<file path="src/rtl/register_rename_file.sv">
// Architectural register file plus rename table: answers operand/rename queries one
// cycle after an accepted request and tracks which ROB tag will produce each register.
module register_rename_file #(
  parameter int REGNUM = 32,
  parameter int ROBIDW = 4
) (
  input  logic              clk,
  input  logic              rst_n,
  input  logic              rdy,
  input  logic              rename_need,
  input  logic              rename_need_ins_is_simple,
  input  logic              rename_need_ins_is_branch_or_store,
  input  logic [ROBIDW-1:0] rename_need_id,
  input  logic              operand_1_flag,
  input  logic [4:0]        operand_1_reg,
  input  logic              operand_2_flag,
  input  logic [4:0]        operand_2_reg,
  input  logic [ROBIDW-1:0] new_ins_rd_rename,
  input  logic [4:0]        new_ins_rd,
  input  logic              commit_flag,
  input  logic [4:0]        commit_reg,
  input  logic [ROBIDW-1:0] commit_rename,
  input  logic [31:0]       commit_value,
  input  logic              reg_flush,
  output logic              rename_finish,
  output logic [ROBIDW-1:0] rename_finish_id,
  output logic              operand_1_busy,
  output logic [ROBIDW-1:0] operand_1_rename,
  output logic [31:0]       operand_1_data_from_reg,
  output logic              operand_2_busy,
  output logic [ROBIDW-1:0] operand_2_rename,
  output logic [31:0]       operand_2_data_from_reg
);

  logic [31:0]       value_reg [REGNUM];
  logic              busy_reg  [REGNUM];
  logic [ROBIDW-1:0] tag_reg   [REGNUM];
  logic [31:0]       value_next [REGNUM];
  logic              busy_next  [REGNUM];
  logic [ROBIDW-1:0] tag_next   [REGNUM];

  logic accept;
  logic resp_en;
  logic rd_rename_en;
  logic commit_en;

  assign accept       = rdy && rename_need && !reg_flush;
  assign resp_en      = accept && !rename_need_ins_is_simple;
  assign rd_rename_en = accept && !rename_need_ins_is_branch_or_store && (new_ins_rd != 5'd0);
  assign commit_en    = rdy && commit_flag && (commit_reg != 5'd0);

  // Per-register next state; a same-cycle rename of the register beats the commit's busy clear.
  genvar gi;
  generate
    for (gi = 0; gi < REGNUM; gi++) begin : g_reg
      if (gi == 0) begin : g_zero
        assign value_next[gi] = '0;
        assign busy_next[gi]  = 1'b0;
        assign tag_next[gi]   = '0;
      end else begin : g_arch
        logic rn_hit;
        logic cm_hit;
        assign rn_hit         = rd_rename_en && (new_ins_rd == 5'(gi));
        assign cm_hit         = commit_en && (commit_reg == 5'(gi));
        assign value_next[gi] = cm_hit ? commit_value : value_reg[gi];
        assign tag_next[gi]   = rn_hit ? new_ins_rd_rename : tag_reg[gi];
        assign busy_next[gi]  = reg_flush ? 1'b0 :
                                rn_hit    ? 1'b1 :
                                (cm_hit && (tag_reg[gi] == commit_rename)) ? 1'b0 :
                                busy_reg[gi];
      end
    end
  endgenerate

  always_ff @(posedge clk or negedge rst_n) begin
    if (!rst_n) begin
      for (int i = 0; i < REGNUM; i++) begin
        value_reg[i] <= '0;
        busy_reg[i]  <= 1'b0;
        tag_reg[i]   <= '0;
      end
    end else if (rdy) begin
      for (int i = 0; i < REGNUM; i++) begin
        value_reg[i] <= value_next[i];
        busy_reg[i]  <= busy_next[i];
        tag_reg[i]   <= tag_next[i];
      end
    end
  end

  // Operand lookup sees the table before this request's own rd rename.
  logic              op_busy_next   [2];
  logic [ROBIDW-1:0] op_rename_next [2];
  logic [31:0]       op_data_next   [2];
  logic              op_busy_reg    [2];
  logic [ROBIDW-1:0] op_rename_reg  [2];
  logic [31:0]       op_data_reg    [2];

  generate
    for (gi = 0; gi < 2; gi++) begin : g_op
      logic       flag;
      logic [4:0] sel;
      logic       hit_busy;
      logic       bypass;
      assign flag     = (gi == 0) ? operand_1_flag : operand_2_flag;
      assign sel      = (gi == 0) ? operand_1_reg : operand_2_reg;
      assign hit_busy = flag && (sel != 5'd0) && busy_reg[sel];
      assign bypass   = hit_busy && commit_flag && (commit_reg == sel) &&
                        (commit_rename == tag_reg[sel]);
      assign op_busy_next[gi]   = hit_busy && !bypass;
      assign op_rename_next[gi] = (hit_busy && !bypass) ? tag_reg[sel] : '0;
      assign op_data_next[gi]   = (!flag || (sel == 5'd0)) ? 32'd0 :
                                  bypass   ? commit_value :
                                  hit_busy ? 32'd0 : value_reg[sel];
    end
  endgenerate

  logic              finish_reg;
  logic [ROBIDW-1:0] finish_id_reg;

  always_ff @(posedge clk or negedge rst_n) begin
    if (!rst_n) begin
      finish_reg    <= 1'b0;
      finish_id_reg <= '0;
      for (int i = 0; i < 2; i++) begin
        op_busy_reg[i]   <= 1'b0;
        op_rename_reg[i] <= '0;
        op_data_reg[i]   <= '0;
      end
    end else if (rdy) begin
      if (resp_en) begin
        finish_reg    <= 1'b1;
        finish_id_reg <= rename_need_id;
        for (int i = 0; i < 2; i++) begin
          op_busy_reg[i]   <= op_busy_next[i];
          op_rename_reg[i] <= op_rename_next[i];
          op_data_reg[i]   <= op_data_next[i];
        end
      end else begin
        finish_reg <= 1'b0;
      end
    end
  end

  assign rename_finish           = finish_reg;
  assign rename_finish_id        = finish_id_reg;
  assign operand_1_busy          = op_busy_reg[0];
  assign operand_1_rename        = op_rename_reg[0];
  assign operand_1_data_from_reg = op_data_reg[0];
  assign operand_2_busy          = op_busy_reg[1];
  assign operand_2_rename        = op_rename_reg[1];
  assign operand_2_data_from_reg = op_data_reg[1];

endmodule

</file>
<file path="config.mk">
export PLATFORM = ihp-sg13g2
export DESIGN_NAME = register_rename_file
export DESIGN_NICKNAME = d
export VERILOG_FILES = /design/src/rtl/register_rename_file.sv
export SDC_FILE = /design/constraint.sdc
export NUM_CORES = 2
export LEC_CHECK = 0
export ABC_CLOCK_PERIOD_IN_PS = 2050
export BUFFER_PORTS_ARGS = -buffer_cell sg13g2_buf_2
export CORE_MARGIN = 35
export CORE_UTILIZATION = 60
export DETAILED_ROUTE_END_ITERATION = 10
export GPL_ROUTABILITY_DRIVEN = 1
export PLACE_DENSITY = 0.88
export SLEW_MARGIN = 10
export SYNTH_ARGS = -nofsm -noshare
export SYNTH_HDL_FRONTEND = slang
export SYNTH_SLANG_ARGS = --single-unit
</file>
<file path="constraint.sdc">
create_clock -name clk -period 2.05 [get_ports clk]
set_input_delay 0.205 -clock clk [delete_from_list [all_inputs] [get_ports clk]]
set_output_delay 0.205 -clock clk [all_outputs]
set_load 0.01 [all_outputs]
</file>
==> metrics <==
Slew @ Worst Pin about 580 ps; setup TNS 0 ps; Clock power frac 33.2%; reg2reg path depth 10; CP Capture Type register; Ys Warns 1; Rows 119; Metal3 WL 136 mm; Reg clk slew, reported paths 20 ps; kind of critical path primary input to register; TritonCTS Buffers around 200; P per Cell Area roughly 500 nW/um2; HP Class primary input to register; max-fanout violation count 1; Post-Synthesis Cells just under 5000; switching share of power a little under a fifth; Critical Path Max Stage Delay between 300 and 400 ps; die area 275000 um2; Lkg Pwr 5340 nW; mean post-synth cell area between 20 and 30 um2; worst setup margin 21.6 ps; fill count about 7700; TAP cells 0; XOR/XNOR share of the synthesized area under 10%; multiplexer share of the synthesized area 37.3%; CTS H-tree lvls 5; failing checks fanout limit; synth unique cells 34; relative slew slack roughly three quarters; clk root buf buf_16; fin nets 5789; Max-cap violations 0; global route overflow 0; Final Cycle Share about 99%; core area between 200000 and 250000 um2; WL/cell about 54 um; CP max stage cell buf_1; Clock Sinks ~1200; gp weighted congestion around 0.54; Reg power frac 55.9%; Iteration-0 DRC Markers 4083; top cell type's share of synthesized area 48.5%; first-pass GRT wire length 437 mm; CP cell instances buf_2 -> buf_8 -> buf_2 -> buf_2 -> buf_8 -> buf_1 -> buf_1 -> mux4_1 -> mux4_1 -> mux2_1 -> a21oi_1 -> a21oi_1; Finished Layout Cells roughly 5700; pin count of the biggest net entering global routing 17; Final Hold Fails 0; worst-skew pair later-pin latency between 400 and 500 ps; DIE WIDTH 524 um; worst-case clock skew between 20 and 25 ps; Simple-Gate Fraction of Synth Area under 10%; Seq/Total Area, Yosys around half; Layout area overhead 12.6%; Clock Path Buffers 4; wl on Metal2 about 140 mm; startpoint types primary input; diode count 0; worst r2r dst operand_2_data_from_reg[31]$_DFFE_PN0P_; pre-CTS WS -338 ps; number of I/O port buffers 152; largest family of logic cells by synthesized area multiplexers; gr usage total between 10 and 15%; Primary FF master, synth dfrbpq_1; Detail Placement HPWL about 220 mm; most common library cells after synthesis mux2_1, dfrbpq_1, mux4_1; CP Capture Point operand_2_data_from_reg[19]$_DFFE_PN0P_; DRC 0; vias in the first global route 48873; CTS tree done; compound-cell area share of the yosys netlist under 10%; count leader, synth mux2_1; sw power between 10 and 15 mW; Synth Net Count just under 5000; Cell Int Power between 50 and 60 mW; Vias/cell about 8.6; RSZ-0062 raised after global routing false; DR vias around 49000; Metal4 WL roughly 26 mm; Most common cell on crit path buf_2; fmax around 500 MHz; max reg flops 992; total wire length 307 mm; CP required about 2400 ps; R2R Path Start tag_reg[49]$_DFFE_PN0P_; CP max FO 8; Slew Viols, Final 0; synth top area cells dfrbpq_1, mux2_1, mux4_1, buf_1, xor2_1; CP arrival approximately 2300 ps; run status finished, violations left; antenna viol nets, final 0; Yosys top cell by area dfrbpq_1; share of layout cells above drive strength 1 13.4%; Setup violations, final 0; starting density of the core 60.6%; Worst Setup SP operand_2_reg[1]; min cycle time layout about 2000 ps; VDD IR max roughly 10 mV; flop-to-flop setup slack approximately 30 ps; I/O pins 153; Comb pwr share between 10% and 20%; Pre-antenna DRT Iters 7; Yosys reg bits roughly 1200; placed cell count 5468; antenna violations before repair 0; mapped cell area 124000 um2; Vert. Die Dim about 520 um
-- per-layer routing --
layer / global-route usage, % / vias up / share of wire (%)
Metal5: 0.0467 / - / 0.26
Metal4: 1.70 / 76 / 8.4
Metal3: 22.1 / 2988 / 44
Metal2: 33.0 / 24665 / 47
Metal1: - / 21539 / -
-- cell families after synthesis --
group / count (synthesis)
AOI/OAI and AO/OA: 408
xor gates and xnor gates: 142
buffers and inverters: 745
DFF: 1226
muxes: 1901
and+or+nand+nor: 477
-- power groups by stage --
stage                     clock network (mW)  registers (mW)  logic [mW]
after global routing                    23.1            38.1        7.77
after detailed placement                   0            38.0        7.07
after global placement                     0            37.9        6.86
after CTS                               22.3            37.8        7.29
final                                   22.5            37.9        7.41
after floorplan                            0            37.3        5.29
-- metrics by stage --
| stage | power (mW) | util, % | hold WS [ps] | cell area (um2) |
|---|---|---|---|---|
| 6_report | 67.9 | 68.2 | 138 | 139000 |
| 5_1_grt | 69.0 | 68.2 | 15.0 | 139000 |
| 4_1_cts | 67.4 | 68.2 | 45.6 | 139000 |
| 3_5_place_dp | 45.1 | 63.2 | 284 | 129000 |
| 3_3_place_gp | 44.7 | 63.2 | 275 | 129000 |
| 2_1_floorplan | 42.6 | - | 277 | 124000 |
-- layout by cell type, fill, tap and decap left out --
| cell type | instances |
|---|---|
| mux2_1 | 1314 |
| dfrbpq_1 | 1225 |
| buf_1 | 723 |
| mux4_1 | 587 |
| buf_2 | 379 |
| buf_16 | 216 |
| nand2_1 | 139 |
| a21oi_1 | 136 |
| xor2_1 | 130 |
| o21ai_1 | 120 |
| buf_8 | 94 |
| nor2_1 | 92 |
| buf_4 | 70 |
| a22oi_1 | 62 |
| a221oi_1 | 48 |
| nor2b_1 | 46 |
| inv_1 | 43 |
| a21o_1 | 41 |
| dlygate4sd3_1 | 40 |
| nor4_1 | 39 |
| nor3_1 | 39 |
| nand2b_1 | 34 |
| nand4_1 | 29 |
| nand3_1 | 18 |
| and2_1 | 13 |
| xnor2_1 | 12 |
| or2_1 | 6 |
| nand3b_1 | 5 |
| and3_1 | 4 |
| or4_1 | 4 |
| nor3_2 | 4 |
| or3_1 | 2 |
| nor2_2 | 2 |
| inv_2 | 1 |
| nor2b_2 | 1 |
| a21oi_2 | 1 |
| dfrbpq_2 | 1 |
-- layout make-up --
cell class	instances	area, um2	share of cell area (%)
Sequential cell	1226	60100	43.1
Multi-Input combinational cell	2928	56600	40.7
Timing Repair Buffer	1312	12800	9.22
Clock buffer	210	9530	6.84
Inverter	44	241	0.173
-- how the worst min path moves through the flow --
stage                                    startpoint                         endpoint  slack, ps  depth (start not counted)
detailed placement  operand_1_rename[1]$_DFFE_PN0P_  operand_1_rename[1]$_DFFE_PN0P_        280                          2
CTS                                       reg_flush          busy_reg[7]$_DFFE_PN0P_         50                          4
global route                              reg_flush          busy_reg[7]$_DFFE_PN0P_         20                          4
floorplan                  busy_reg[15]$_DFFE_PN0P_         busy_reg[15]$_DFFE_PN0P_        280                          2
global placement    operand_1_rename[0]$_DFFE_PN0P_  operand_1_rename[0]$_DFFE_PN0P_        280                          2
finish                                          rdy         busy_reg[15]$_DFFE_PN0P_        140                          4
-- repair_timing --
item,in CTS,in global routing
endpoints found under the hold margin,114,0
setup buffers,0,2
setup endpoints to repair,0,12
gates resized for setup,0,9
hold buffers,40,0
-- critical path: cells and delay by family --
kind            cells  cell delay [ps]
compound gates      2              220
buf+inv             7             1210
mux                 3              670
(Power assumes the default switching activity.)
